**config.mk**
```make
export PLATFORM = ihp-sg13g2
export DESIGN_NAME = aes_block_ctrl_flat
export DESIGN_NICKNAME = d
export VERILOG_FILES = /design/src/rtl/aes_block_ctrl_pkg.sv /design/src/rtl/aes_block_ctrl_if.sv /design/src/rtl/aes_block_ctrl_counter.sv /design/src/rtl/aes_block_ctrl.sv /design/src/flat_wrapper.sv
export SDC_FILE = /design/constraint.sdc
export NUM_CORES = 1
export LEC_CHECK = 0
export ABC_AREA = 1
export BUFFER_PORTS_ARGS = -buffer_cell sg13g2_buf_2
export CAP_MARGIN = 20
export CORE_AREA = 20 20 83 86
export DETAILED_ROUTE_END_ITERATION = 8
export DIE_AREA = 0 0 103 106
export SYNTH_ARGS = -nofsm -noshare
export SYNTH_HDL_FRONTEND = slang
export SYNTH_SLANG_ARGS = --single-unit
```
**constraint.sdc**
```tcl
create_clock -name clk -period 0.9 [get_ports clk]
set_input_delay 0.045 -clock clk [delete_from_list [all_inputs] [get_ports clk]]
set_output_delay 0.045 -clock clk [all_outputs]
set_load 0.005 [all_outputs]
```
**src/rtl/aes_block_ctrl_pkg.sv**
```systemverilog
// Shared types and constants for the AES block sequencing controller.
package aes_ctrl_pkg;

    typedef enum logic [2:0] {
        IDLE,
        LOAD,
        START,
        WAIT,
        DONE
    } state_t;

    localparam int ROUND_W            = 4;
    localparam int WDOG_W             = 8;
    localparam int DEFAULT_NUM_ROUNDS = 10;
    localparam int DEFAULT_TIMEOUT    = 64;

endpackage

```
**src/rtl/aes_block_ctrl_if.sv**
```systemverilog
// Handshake and datapath-control bundle between the controller and its surroundings.
interface aes_block_ctrl_if;
    import aes_ctrl_pkg::*;

    logic               atd_valid;
    logic               atd_ack;
    logic               round_start;
    logic               round_done;
    logic [ROUND_W-1:0] round_num;
    logic               data_reg_input;
    logic               data_reg_en;
    logic               out_valid;
    logic               out_ready;
    logic               busy;
    logic               timeout_err;

    modport master (
        input  atd_valid, round_done, out_ready,
        output atd_ack, round_start, round_num, data_reg_input,
               data_reg_en, out_valid, busy, timeout_err
    );

    modport slave (
        output atd_valid, round_done, out_ready,
        input  atd_ack, round_start, round_num, data_reg_input,
               data_reg_en, out_valid, busy, timeout_err
    );

endinterface

```
**src/rtl/aes_block_ctrl_counter.sv**
```systemverilog
// Up-counter with synchronous clear (priority over enable) and a terminal-value flag.
module ctrl_counter #(
    parameter int WIDTH    = 4,
    parameter int TERMINAL = 1
) (
    input  logic             clk,
    input  logic             rst,
    input  logic             i_clear,
    input  logic             i_enable,
    output logic [WIDTH-1:0] o_count,
    output logic             o_terminal
);

    localparam logic [WIDTH-1:0] TERM_VAL = WIDTH'(TERMINAL);

    logic [WIDTH-1:0] r_count;

    always_ff @(posedge clk or posedge rst) begin
        if (rst) begin
            r_count <= '0;
        end else if (i_clear) begin
            r_count <= '0;
        end else if (i_enable) begin
            r_count <= r_count + WIDTH'(1);
        end
    end

    assign o_count    = r_count;
    assign o_terminal = (r_count == TERM_VAL);

endmodule

```
**src/rtl/aes_block_ctrl.sv**
```systemverilog
// Sequences load, NUM_ROUNDS process passes and hand-off of one 128-bit block.
module aes_block_ctrl
    import aes_ctrl_pkg::*;
#(
    parameter int NUM_ROUNDS = DEFAULT_NUM_ROUNDS,
    parameter int TIMEOUT    = DEFAULT_TIMEOUT
) (
    input  logic             clk,
    input  logic             rst,
    aes_block_ctrl_if.master bus
);

    state_t             r_state;
    state_t             w_next;
    logic               w_in_wait;
    logic               w_round_clr;
    logic               w_round_inc;
    logic               w_round_last;
    logic               w_wdog_clr;
    logic               w_wdog_inc;
    logic               w_wdog_last;
    logic [ROUND_W-1:0] w_round_num;
    logic [WDOG_W-1:0]  w_wdog_count_unused;

    assign w_in_wait   = (r_state == WAIT);
    assign w_round_clr = (r_state == IDLE) || (r_state == LOAD);
    assign w_round_inc = w_in_wait && bus.round_done && !w_round_last;
    // Watchdog only runs while a round is outstanding; round_done freezes it.
    assign w_wdog_clr  = !w_in_wait;
    assign w_wdog_inc  = w_in_wait && !bus.round_done;

    ctrl_counter #(
        .WIDTH    (ROUND_W),
        .TERMINAL (NUM_ROUNDS - 1)
    ) u_round_cnt (
        .clk        (clk),
        .rst        (rst),
        .i_clear    (w_round_clr),
        .i_enable   (w_round_inc),
        .o_count    (w_round_num),
        .o_terminal (w_round_last)
    );

    ctrl_counter #(
        .WIDTH    (WDOG_W),
        .TERMINAL (TIMEOUT - 1)
    ) u_wdog_cnt (
        .clk        (clk),
        .rst        (rst),
        .i_clear    (w_wdog_clr),
        .i_enable   (w_wdog_inc),
        .o_count    (w_wdog_count_unused),
        .o_terminal (w_wdog_last)
    );

    always_ff @(posedge clk or posedge rst) begin
        if (rst) begin
            r_state <= IDLE;
        end else begin
            r_state <= w_next;
        end
    end

    assign bus.busy      = (r_state != IDLE);
    assign bus.round_num = w_round_num;

    // round_done is checked before the watchdog so a simultaneous finish wins.
    always_comb begin
        w_next             = r_state;
        bus.atd_ack        = 1'b0;
        bus.round_start    = 1'b0;
        bus.data_reg_input = 1'b0;
        bus.data_reg_en    = 1'b0;
        bus.out_valid      = 1'b0;
        bus.timeout_err    = 1'b0;
        case (r_state)
            IDLE: begin
                if (bus.atd_valid) begin
                    w_next = LOAD;
                end
            end
            LOAD: begin
                bus.atd_ack     = 1'b1;
                bus.data_reg_en = 1'b1;
                w_next          = START;
            end
            START: begin
                bus.round_start = 1'b1;
                w_next          = WAIT;
            end
            WAIT: begin
                bus.data_reg_input = 1'b1;
                if (bus.round_done) begin
                    bus.data_reg_en = 1'b1;
                    w_next          = w_round_last ? DONE : START;
                end else if (w_wdog_last) begin
                    bus.timeout_err = 1'b1;
                    w_next          = IDLE;
                end
            end
            DONE: begin
                bus.out_valid = 1'b1;
                if (bus.out_ready) begin
                    w_next = IDLE;
                end
            end
            default: begin
                w_next = IDLE;
            end
        endcase
    end

endmodule

```
**src/flat_wrapper.sv**
```systemverilog
// flat-port wrapper written by rule: the top's interface ports become plain ports
module aes_block_ctrl_flat import aes_ctrl_pkg::*;
#(
    parameter int NUM_ROUNDS = DEFAULT_NUM_ROUNDS,
    parameter int TIMEOUT    = DEFAULT_TIMEOUT
)
  (clk, rst, bus_atd_valid, bus_round_done, bus_out_ready, bus_atd_ack, bus_round_start, bus_round_num, bus_data_reg_input, bus_data_reg_en, bus_out_valid, bus_busy, bus_timeout_err);
  aes_block_ctrl_if bus_i ();
  input  logic clk;
  input  logic rst;
  input wire logic [$bits(bus_i.atd_valid)-1:0] bus_atd_valid;
  input wire logic [$bits(bus_i.round_done)-1:0] bus_round_done;
  input wire logic [$bits(bus_i.out_ready)-1:0] bus_out_ready;
  output wire logic [$bits(bus_i.atd_ack)-1:0] bus_atd_ack;
  output wire logic [$bits(bus_i.round_start)-1:0] bus_round_start;
  output wire logic [$bits(bus_i.round_num)-1:0] bus_round_num;
  output wire logic [$bits(bus_i.data_reg_input)-1:0] bus_data_reg_input;
  output wire logic [$bits(bus_i.data_reg_en)-1:0] bus_data_reg_en;
  output wire logic [$bits(bus_i.out_valid)-1:0] bus_out_valid;
  output wire logic [$bits(bus_i.busy)-1:0] bus_busy;
  output wire logic [$bits(bus_i.timeout_err)-1:0] bus_timeout_err;
  assign bus_i.atd_valid = bus_atd_valid;
  assign bus_i.round_done = bus_round_done;
  assign bus_i.out_ready = bus_out_ready;
  assign bus_atd_ack = bus_i.atd_ack;
  assign bus_round_start = bus_i.round_start;
  assign bus_round_num = bus_i.round_num;
  assign bus_data_reg_input = bus_i.data_reg_input;
  assign bus_data_reg_en = bus_i.data_reg_en;
  assign bus_out_valid = bus_i.out_valid;
  assign bus_busy = bus_i.busy;
  assign bus_timeout_err = bus_i.timeout_err;
  aes_block_ctrl #(.NUM_ROUNDS(NUM_ROUNDS), .TIMEOUT(TIMEOUT)) u_core (.clk(clk), .rst(rst), .bus(bus_i));
endmodule
```
==> results of run 1 <==
==> layer usage <==
| layer | vias to the layer above | part of all wire | GRT usage |
|---|---|---|---|
| Metal1 | 401 | - | - |
| Metal4 | 0 | 0.027 | 0 |
| Metal3 | 13 | 0.39 | 0.05991 |
| Metal2 | 282 | 0.58 | 0.09471 |
| Metal5 | - | 0 | 0 |
==> worst min-delay path, stage by stage <==
cell and delay, ps:
buf_2 60, o21ai_1 90, a21oi_1 30
==> sequential cells by signal, summed over array words and instances, names as in the netlist <==
name and flops:
u_core.u_round_cnt.o_count 4, u_core.u_wdog_cnt.o_count 8, u_core.r_state 3
==> final timing paths <==
check / slack (ps) / cells after the start / end / startpoint
worst min-delay path: 70 / 3 / u_core.r_state[0] / bus_atd_valid
worst min register to register: 300 / 2 / u_core.u_wdog_cnt.o_count[5] / u_core.u_wdog_cnt.o_count[5]
worst max register to register: 20 / 7 / u_core.r_state[0] / u_core.r_state[2]
worst max-delay path: -20 / 6 / bus_timeout_err / u_core.r_state[2]
min in group asynchronous: 230 / 2 / u_core.r_state[1] / rst
max in group asynchronous: 460 / 3 / u_core.u_wdog_cnt.o_count[1] / rst
==> cell families (layout without fill, tap and decap cells) <==
group / count (synthesis) / after routing / synth area share
AO/OA/AOI/OAI: 13 / 13 / 0.08579
flip-flops: 15 / 15 / 0.5186
buffers and inverters: 15 / 54 / 0.06530
XOR/XNOR: 2 / 2 / 0.02049
AND/OR/NAND/NOR: 52 / 52 / 0.3099
==> cell usage after synthesis, drive strengths merged <==
cell type,number,area [um2]
xor2,1,14.52
a21oi,8,72.58
xnor2,1,14.52
nand2,16,119.8
nand4,1,10.89
a21o,1,12.70
o21ai,4,36.29
nor2,13,101.6
nor2b,3,27.22
nor3,5,52.62
nand3,10,90.72
and2,1,9.072
nand2b,3,27.22
inv,15,92.53
dfrbpq,15,734.8
==> where the power goes <==
part           internal, W  switching [W]
Clock             0.000113       0.000146
Combinational     0.000436       0.000425
Sequential         0.00105      0.0000397
Total              0.00160       0.000610
==> area by class of cell <==
cell class | instances | area [um2]
Fill cell | 234 | 1905
Sequential cell | 15 | 738.5
Multi-Input combinational cell | 67 | 642.3
Timing Repair Buffer | 33 | 330.2
Inverter | 15 | 107.1
Clock buffer | 5 | 45.36
Clock inverter | 1 | 5.443
==> timing repair <==
item / in CTS / in global routing
hold endpoints to repair: 0 / 0
endpoints found under the setup margin: 4 / 16
gates resized for setup: 7 / 18
pin swaps: 1 / 6
setup buffers: 4 / 7
==> metrics by stage <==
stage / TNS, ps / setup slack [ps] / total power, W / hold slack, ps
6_report: -30.68 / -18.82 / 0.002214 / 66.37
3_3_place_gp: 0 / 42.91 / 0.001663 / 253.8
4_1_cts: -112.1 / -32.34 / 0.001998 / 63.20
3_5_place_dp: 0 / 27.61 / 0.001679 / 256.6
2_1_floorplan: 0 / 55.57 / 0.001433 / 182.4
5_1_grt: -472.6 / -89.48 / 0.002335 / 53.25
==> impl_table.tex, run 1 <==
\begin{tabular}{lr}
\hline
Metric & Value \\
\hline
\multicolumn{2}{l}{\textbf{Global routing}} \\
Pin count of the biggest net entering global routing & 9 \\
Antenna violations before repair & 0 \\
Global-route wire length before repair & around 4.4 mm \\
Total global routing overflow & 0 \\
Vias in the first global route & 749 \\
Overall routing resource usage & 0.03738 \\
\multicolumn{2}{l}{\textbf{Power and ir drop}} \\
Cell leakage power & about 130 nW \\
Power per Cell Area & $\sim$1200 nW/um2 \\
Maximum ir drop on the vdd rail & $\sim$0.010 V \\
\multicolumn{2}{l}{\textbf{Clocking}} \\
Number of clock buffers inserted by TritonCTS & 5 \\
Maximum number of buffers from clock root to sink & 2 \\
H-Tree Depth & 2 \\
Worst skew pair latency & 180 ps \\
Root Driver & buf\_2 \\
CTS tree & done \\
Number of sinks handled by clock tree synthesis & 15 \\
Number of buffers inserted for hold repair after clock tree synthesis & 0 \\
CTS clock-pin slew for the worst setup and hold paths & approximately 50 ps \\
\multicolumn{2}{l}{\textbf{Run status}} \\
Violations in the final reports & setup timing \\
Status & complete, but fails checks \\
\multicolumn{2}{l}{\textbf{Logic synthesis}} \\
Net count after synthesis & just over 100 \\
FF+latch count, synth & 15 \\
Synth unique cells & 19 \\
Yosys warning count & 1 \\
Count of mapped cells out of synthesis & 97 \\
Avg Synthesized Cell Area & 14.61 um2 \\
Synthesized area & 1417 um2 \\
Sequential fraction of the synthesis area & 0.5186 \\
\multicolumn{2}{l}{\textbf{Final layout}} \\
Leading cell types in the layout, fill and taps excluded & buf\_2 (24), dfrbpq\_1 (13), inv\_1 (12), nand2\_1 (12) \\
Post-route standard cell area excluding fillers & $\sim$1900 um2 \\
Most common cell after layout, fill and taps aside & buf\_2 \\
Number of standard cells in the final layout excluding fillers & 136 \\
Layout Utilization & 0.4952 \\
Total Nets Final & between 100 and 150 \\
Area added between synthesis and finish & 31.88\% \\
Diodes inserted & 0 \\
Fraction of final layout cells sized beyond drive strength 1 & 0.3603 \\
\multicolumn{2}{l}{\textbf{Worst setup path}} \\
Most prevalent standard cell on the critical path & buf\_2 \\
Max FO, Critical Path & 3 \\
Dominant delay contributor by cell family on the critical path & simple AND/OR/NAND/NOR gates \\
Setup CP Type & flip-flop to output port \\
Buffering stage count on the worst path with inverters included & 3 \\
Data required time at the worst endpoint & $\sim$850 ps \\
Slowest CP cell & dfrbpq\_2 \\
Startpoint Class & flip-flop \\
CP max stage delay & about 210 ps \\
Cell-by-cell trace of the critical path & inv\_4, nand3\_1, buf\_2, nor2\_2, nor2b\_2, buf\_2 \\
Data arrival, critical path & 870 ps \\
Critical Path End Type & output port \\
\multicolumn{2}{l}{\textbf{STA}} \\
Final Hold Fails & 0 \\
Worst Tran Pin Value & a little over 200 ps \\
Final Max Tran Viols & 0 \\
Timing-limited maximum frequency & between 1000 and 1500 MHz \\
Post-layout min period & 918.8 ps \\
Layout Skew & around 6 ps \\
Number of setup violations in the final report & 2 \\
Max-fanout violation count & 0 \\
Unrepaired setup endpoints after global routing & true \\
Max-slew headroom at the worst pin & 0.9192 \\
Final worst path period share & 1.021 \\
Least setup slack across all paths after layout & -18.82 ps \\
\multicolumn{2}{l}{\textbf{Floorplan}} \\
Ports & 16 \\
Initial Utilization & 0.3755 \\
Standard cell core area & $\sim$3800 um2 \\
Placement row count & 16 \\
Die height & around 110 um \\
Tap cell instance count & 0 \\
Total Die Area & 10920 um2 \\
Die extent in x & 103 um \\
\multicolumn{2}{l}{\textbf{Placed design}} \\
Gp weighted congestion & 0.5175 \\
Count of port buffers added during placement & 15 \\
Count of placed standard cells including taps & around 120 \\
Area after DPL & 1606 um2 \\
Final HPWL from detailed placement & roughly 2.1 mm \\
\multicolumn{2}{l}{\textbf{Drt}} \\
Drt initial violations & 17 \\
First-pass detailed-route iteration total & 4 \\
Wl on Metal2 & approximately 1.6 mm \\
Routed length per placed instance & between 20 and 25 um \\
Antenna viol nets, final & 0 \\
Vias per inst & around 5 \\
Via count of the routed design & 696 \\
Detailed-route wire length & between 2 and 3 mm \\
Routed wl Metal3 & between 1 and 1.5 mm \\
Routed Metal4 length & 75 um \\
DRC viols & 0 \\
\multicolumn{2}{l}{\textbf{Job}} \\
Max capacitance violation total & 0 \\
\multicolumn{2}{l}{\textbf{Min path}} \\
HP Class & primary input to flip-flop \\
\hline
\end{tabular}
Note: power is estimated with default switching activity, not from simulation.
==> run 2: changes to the inputs <==
CTS_BUF_LIST = sg13g2_buf_16   (was unset)
HOLD_SLACK_MARGIN = 0.06   (was unset)
MAX_ROUTING_LAYER = Metal4   (was unset)
==> run 2 against run 1 <==
Effect of this change:
- the flow still finishes with violations (setup timing)
- clock-buffer cell count is the same
- via count shrank 0.86%
- non-clock buffer count shrank 6
- global-route usage grew 1.6 points
- total power grew 25%
- largest power group unchanged
==> impl_table.tex, run 2 (synthesis gave the netlist of run 1 again) <==
\begin{tabular}{lr}
\hline
Metric & Value \\
\hline
\multicolumn{2}{l}{\textbf{Run status}} \\
Status & complete, but fails checks \\
Violations in the final reports & setup timing \\
\multicolumn{2}{l}{\textbf{Final layout}} \\
Largest register FFs & 8 (unchanged) \\
Most common cell after layout, fill and taps aside & buf\_2 \\
Total Nets Final & 136 (-4.2\%) \\
Post-route standard cell area excluding fillers & 1892 um2 (+1.3\%) \\
Area added between synthesis and finish & 33.55\% \\
Number of standard cells in the final layout excluding fillers & 130 (-4.4\%) \\
Diodes inserted & 0 (unchanged) \\
Fill cell total of the finished layout & 238 (+1.7\%) \\
Fraction of final layout cells sized beyond drive strength 1 & 0.2615 (-0.09876) \\
Leading cell types in the layout, fill and taps excluded & buf\_2 (17), nand2\_1 (15), inv\_1 (13), dfrbpq\_1 (13) \\
\multicolumn{2}{l}{\textbf{Worst setup path}} \\
Max FO, Critical Path & 5 (+2) \\
Data required time at the worst endpoint & 910 ps (+60 ps) \\
Startpoint Class & flip-flop \\
Worst Setup SP & u\_core.r\_state[2] \\
Start of the worst register-to-register path & u\_core.r\_state[2] \\
Data arrival, critical path & 920 ps (+50 ps) \\
Setup CP Type & flip-flop to flip-flop \\
Critical Path End Type & flip-flop \\
\multicolumn{2}{l}{\textbf{STA}} \\
Layout Skew & 0.8995 ps (-5.190 ps) \\
Unrepaired setup endpoints after global routing & true \\
Max-slew headroom at the worst pin & 0.9198 (about the same) \\
Max-fanout violation count & 0 (unchanged) \\
Accumulated negative setup slack & -25.53 ps (+5.142 ps) \\
Worst Tran Pin Value & 201.1 ps (-1.450 ps) \\
Least setup slack across all paths after layout & -10.87 ps (+7.954 ps) \\
Timing-limited maximum frequency & 1098 MHz (+0.87\%) \\
Final Hold Fails & 0 (unchanged) \\
Final worst path period share & 1.012 (-0.008838) \\
Post-layout min period & 910.9 ps (-7.954 ps) \\
Number of setup violations in the final report & 3 (+1) \\
Final Max Tran Viols & 0 (unchanged) \\
\multicolumn{2}{l}{\textbf{Drt}} \\
Vias per inst & 5.308 (+3.7\%) \\
Antenna viol nets, final & 0 (unchanged) \\
Routed Metal4 length & 28 um (-63\%) \\
Wl on Metal2 & 1.576 mm (-2.8\%) \\
Via count of the routed design & 690 (-0.86\%) \\
Detailed-route wire length & 2.709 mm (-2.7\%) \\
First-pass detailed-route iteration total & 4 (unchanged) \\
Drt initial violations & 15 (-2) \\
Routed length per placed instance & 20.84 um (+1.8\%) \\
DRC viols & 0 (unchanged) \\
Top layer in use & Metal4 \\
Routed wl Metal3 & 1.105 mm (+1.7\%) \\
\multicolumn{2}{l}{\textbf{Power and ir drop}} \\
Cell leakage power & 125.5 nW (-1.8\%) \\
Sw Ratio & 0.2288 (-0.04688) \\
Power share of the sequential group & 0.399 (-0.095) \\
Cell Int Power & 0.002129 W (+33\%) \\
Combinational cell fraction of total power & 0.219 (-0.170) \\
Clock Power Share & 0.382 (+0.265) \\
Power per Cell Area & 1459 nW/um2 (+23\%) \\
Switching power summed over all nets & 0.0006314 W (+3.5\%) \\
Maximum ir drop on the vdd rail & 0.01100 V (+5.3\%) \\
\multicolumn{2}{l}{\textbf{Floorplan}} \\
Die height & 106 um (unchanged) \\
Placement row count & 16 (unchanged) \\
Tap cell instance count & 0 (unchanged) \\
Standard cell core area & 3774 um2 (unchanged) \\
Total Die Area & 10920 um2 (unchanged) \\
Die extent in x & 103 um (unchanged) \\
Initial Utilization & 0.3755 (unchanged) \\
Ports & 16 (unchanged) \\
\multicolumn{2}{l}{\textbf{Global routing}} \\
Vias in the first global route & 756 (+0.93\%) \\
Global-route wire length before repair & 4.399 mm (-0.16\%) \\
Overall routing resource usage & 0.05333 (+0.01595) \\
Pin count of the biggest net entering global routing & 9 (unchanged) \\
Total global routing overflow & 0 (unchanged) \\
Antenna violations before repair & 0 (unchanged) \\
\multicolumn{2}{l}{\textbf{Placed design}} \\
Pre-CTS setup slack & 27.61 ps (unchanged) \\
Final HPWL from detailed placement & 2.108 mm (unchanged) \\
Count of port buffers added during placement & 15 (unchanged) \\
Area after DPL & 1606 um2 (unchanged) \\
Count of placed standard cells including taps & 119 (unchanged) \\
Gp weighted congestion & 0.6405 (+24\%) \\
\multicolumn{2}{l}{\textbf{Clocking}} \\
Number of buffers inserted for hold repair after clock tree synthesis & 0 (unchanged) \\
H-Tree Depth & 2 (unchanged) \\
Worst skew pair latency & 130 ps (-50 ps) \\
Root Driver & buf\_16 \\
Number of sinks handled by clock tree synthesis & 15 (unchanged) \\
CTS clock-pin slew for the worst setup and hold paths & 20 ps (-30 ps) \\
CTS tree & done \\
Number of clock buffers inserted by TritonCTS & 5 (unchanged) \\
Maximum number of buffers from clock root to sink & 2 (unchanged) \\
\multicolumn{2}{l}{\textbf{Min path}} \\
HP Class & primary input to flip-flop \\
Startpoint of the most critical hold path & bus\_atd\_valid \\
\multicolumn{2}{l}{\textbf{Job}} \\
Max capacitance violation total & 0 (unchanged) \\
\hline
\end{tabular}
[run 2: cell types whose count changed in the layout (fill, tap and decap cells not counted), sizes merged]
cell	previous run	this run
buf	38	32
[run 2: worst max-delay path, cell delays in order, from the launching register on]
cell	delay, ps
dfrbpq_2	190
inv_4	30
nand3_1	150
nor2_2	150
nand2_2	90
inv_4	50
nand3_1	80
nand2_1	50
[run 2: metal layers]
metal / global-route usage / vias up
Metal5: - / -
Metal4: 0 / 0
Metal3: 0.05826 / 8
Metal2: 0.09977 / 294
Metal1: - / 388
[run 2: power groups by stage]
stage | Clock (W) | Sequential (W) | Combinational (W)
after detailed placement | 0 | 0.00110 | 0.000577
after floorplan | 0 | 0.00112 | 0.000310
after global placement | 0 | 0.00110 | 0.000562
after global routing | 0.00110 | 0.00111 | 0.000683
after CTS | 0.00107 | 0.00110 | 0.000592
final | 0.00105 | 0.00110 | 0.000604
[run 2: layout make-up]
type / instances / area, um2 / area share
repair buffers: 27 / 226.8 / 0.1198
multi-input cells: 67 / 600.6 / 0.3174
clock inverters: 1 / 5.443 / 0.002876
clock buffers: 5 / 226.8 / 0.1198
inverters: 15 / 94.35 / 0.04986
flip-flops and latches: 15 / 738.5 / 0.3902
[run 2: repair_timing]
item | CTS | global route
pin swaps | 0 | 5
resized for setup | 1 | 6
endpoints found under the setup margin | 2 | 12
setup buffers | 0 | 5
gates cloned | 0 | 0
[run 2: path summary, 6_finish.rpt]
check,end,slack [ps],cells after the start
setup reg to reg,u_core.u_round_cnt.o_count[1],-10,7
setup / recovery,u_core.u_round_cnt.o_count[1],-10,7
hold reg to reg,u_core.u_wdog_cnt.o_count[5],290,2
max in group asynchronous,u_core.u_wdog_cnt.o_count[1],410,3
hold / removal,u_core.r_state[0],120,3
min in group asynchronous,u_core.r_state[1],280,2
[run 2: stage by stage]
| step | hold slack, ps | power, W | util |
|---|---|---|---|
| final | 121.4 | 0.002760 | 0.5014 |
| after CTS | 118.2 | 0.002759 | 0.4880 |
| after floorplan | 182.4 | 0.001433 | - |
| after global routing | 125.0 | 0.002896 | 0.5014 |
| after detailed placement | 256.6 | 0.001679 | 0.4255 |
| after global placement | 253.8 | 0.001663 | 0.4255 |
==> run 3: changes to the inputs <==
SKIP_LAST_GASP = 1   (was unset)
clock period = 0.8 ns   (was 0.9 ns; I/O delays follow)
==> run 3 against run 2 <==
Effect of this change:
- the run still ends with setup timing unresolved
- hold slack got worse by 5.6 ps
- die area stayed put
- combinational power increased by 54%
- routed wire length is 7.7% higher
- non-clock buffer count rose by 19
- critical path type is now flip-flop to output port
- critical endpoint is now bus_timeout_err
==> impl_table.tex, run 3 (synthesis gave the netlist of run 1 again) <==
\begin{tabular}{lr}
\hline
Metric & Value \\
\hline
\multicolumn{2}{l}{\textbf{Worst setup path}} \\
Setup CP Type & flip-flop to output port \\
Dominant delay contributor by cell family on the critical path & simple AND/OR/NAND/NOR gates \\
Count of cell instances traversed by the critical path & 6 (-1) \\
Cell-by-cell trace of the critical path & inv\_4, nand3\_1, buf\_1, nor2\_2, nor2b\_2, buf\_2 \\
Data required time at the worst endpoint & 760 ps (-150 ps) \\
Startpoint Class & flip-flop \\
Buffering stage count on the worst path with inverters included & 3 (+1) \\
Slowest CP cell & dfrbpq\_2 \\
Worst-case reg-to-reg path depth & 7 (unchanged) \\
Critical Path End Type & output port \\
CP max stage delay & 190 ps (about the same) \\
Max FO, Critical Path & 3 (-2) \\
Data arrival, critical path & 830 ps (-90 ps) \\
\multicolumn{2}{l}{\textbf{Placed design}} \\
Count of port buffers added during placement & 15 (unchanged) \\
Final HPWL from detailed placement & 2.146 mm (+1.8\%) \\
Gp weighted congestion & 0.6321 (-1.3\%) \\
Area after DPL & 1727 um2 (+7.6\%) \\
\multicolumn{2}{l}{\textbf{Final layout}} \\
Fill cell total of the finished layout & 218 (-8.4\%) \\
Largest register FFs & 8 (unchanged) \\
Most common cell after layout, fill and taps aside & buf\_1 \\
Fraction of final layout cells sized beyond drive strength 1 & 0.4172 (+0.1557) \\
Total Nets Final & 155 (+14\%) \\
Post-route standard cell area excluding fillers & 2156 um2 (+14\%) \\
Area added between synthesis and finish & 52.11\% \\
Leading cell types in the layout, fill and taps excluded & buf\_1 (25), buf\_2 (20), inv\_1 (13) \\
Diodes inserted & 0 (unchanged) \\
\multicolumn{2}{l}{\textbf{Global routing}} \\
Antenna violations before repair & 0 (unchanged) \\
Vias in the first global route & 829 (+9.7\%) \\
Overall routing resource usage & 0.05901 (+0.005685) \\
Pin count of the biggest net entering global routing & 9 (unchanged) \\
Total global routing overflow & 0 (unchanged) \\
Global-route wire length before repair & 4.824 mm (+9.7\%) \\
\multicolumn{2}{l}{\textbf{STA}} \\
Least setup slack across all paths after layout & -66.46 ps (-55.59 ps) \\
Max-slew headroom at the worst pin & 0.9061 (-0.01367) \\
Hold slack & 115.7 ps (-5.629 ps) \\
Final Max Tran Viols & 0 (unchanged) \\
Final Hold Fails & 0 (unchanged) \\
Final worst path period share & 1.083 \\
Max-fanout violation count & 0 (unchanged) \\
Post-layout min period & 866.5 ps \\
Number of setup violations in the final report & 8 (+5) \\
Worst Tran Pin Value & 235.4 ps (+34.28 ps) \\
Layout Skew & 2.175 ps (+1.276 ps) \\
Timing-limited maximum frequency & around 1200 MHz \\
Unrepaired setup endpoints after global routing & true \\
\multicolumn{2}{l}{\textbf{Floorplan}} \\
Ports & 16 (unchanged) \\
Standard cell core area & 3774 um2 (unchanged) \\
Die height & 106 um (unchanged) \\
Initial Utilization & 0.3755 (unchanged) \\
Tap cell instance count & 0 (unchanged) \\
Die extent in x & 103 um (unchanged) \\
Placement row count & 16 (unchanged) \\
Total Die Area & 10920 um2 (unchanged) \\
\multicolumn{2}{l}{\textbf{Drt}} \\
Vias per inst & 5.126 (-3.4\%) \\
Detailed-route wire length & 2.917 mm (+7.7\%) \\
First-pass detailed-route iteration total & 4 (unchanged) \\
Drt initial violations & 44 (+29) \\
Antenna viol nets, final & 0 (unchanged) \\
Routed length per placed instance & 19.32 um (-7.3\%) \\
Via count of the routed design & 774 (+12\%) \\
DRC viols & 0 (unchanged) \\
\multicolumn{2}{l}{\textbf{Power and ir drop}} \\
Power per Cell Area & 1569 nW/um2 (+7.6\%) \\
Maximum ir drop on the vdd rail & 0.01257 V (+14\%) \\
Cell leakage power & 115.4 nW (-8.1\%) \\
Total power of the final layout & 0.003382 W (+23\%) \\
\multicolumn{2}{l}{\textbf{Job}} \\
Max capacitance violation total & 0 (unchanged) \\
\multicolumn{2}{l}{\textbf{Min path}} \\
HP Class & primary input to flip-flop \\
Cell count of the worst hold path & 3 (unchanged) \\
\multicolumn{2}{l}{\textbf{Run status}} \\
Status & complete, but fails checks \\
Violations in the final reports & setup timing \\
\multicolumn{2}{l}{\textbf{Clocking}} \\
H-Tree Depth & 2 (unchanged) \\
Number of buffers inserted for hold repair after clock tree synthesis & 0 (unchanged) \\
Maximum number of buffers from clock root to sink & 2 (unchanged) \\
Number of sinks handled by clock tree synthesis & 15 (unchanged) \\
Worst skew pair latency & 130 ps (about the same) \\
CTS clock-pin slew for the worst setup and hold paths & 20 ps (about the same) \\
Root Driver & buf\_16 \\
Number of clock buffers inserted by TritonCTS & 5 (unchanged) \\
CTS tree & done \\
\hline
\end{tabular}
-- run 3: worst paths after layout --
kind | from | end | slack (ps)
worst max-delay path | u_core.r_state[2] | bus_timeout_err | -70
worst min-delay path | bus_out_ready | u_core.r_state[2] | 120
worst max register to register | u_core.r_state[2] | u_core.r_state[0] | -60
worst min register to register | u_core.u_wdog_cnt.o_count[5] | u_core.u_wdog_cnt.o_count[5] | 300
max in group asynchronous | rst | u_core.u_wdog_cnt.o_count[1] | 400
min in group asynchronous | rst | u_core.u_round_cnt.o_count[2] | 340
-- run 3: worst register-to-register path, stage delays in order (launching register included) --
cell	delay, ps
dfrbpq_2	190
inv_4	30
nand3_1	110
buf_1	100
nor2_2	80
buf_1	80
nand2_1	80
a21oi_1	80
-- run 3: power by group --
group          internal [W]  switching, W
logic              0.000438      0.000491
registers           0.00121     0.0000390
clock network      0.000919      0.000290
total               0.00256      0.000820
-- run 3: timing repair --
action	in CTS	in global routing
setup endpoints to repair	11	20
setup buffers	5	6
gates cloned	0	0
resized for setup	9	22
pin swaps	4	10
-- run 3: area by class of cell --
cell class,instances,area (um2),area share
repair buffers,46,386.5,0.1793
inverters,15,97.98,0.04545
clock inverters,3,16.33,0.007576
flip-flops and latches,15,747.5,0.3468
clock buffers,5,226.8,0.1052
multi-input cells,67,680.4,0.3157
-- run 3: per-layer routing --
metal	up-vias	track usage	wire length [um]
Metal5	-	-	0
Metal4	0	0	53
Metal3	11	0.05892	1107
Metal2	331	0.1182	1756
Metal1	432	-	-
-- run 3: stage by stage --
stage | util | setup WS (ps) | std cells | setup TNS (ps)
2_1_floorplan | - | -31.62 | 97 | -92.51
3_3_place_gp | 0.4577 | -5.175 | 134 | -7.677
3_5_place_dp | 0.4577 | -30.82 | 134 | -139.0
4_1_cts | 0.5399 | -61.88 | 147 | -410.5
5_1_grt | 0.5712 | -114.1 | 151 | -1149
6_report | 0.5712 | -66.46 | 151 | -269.9
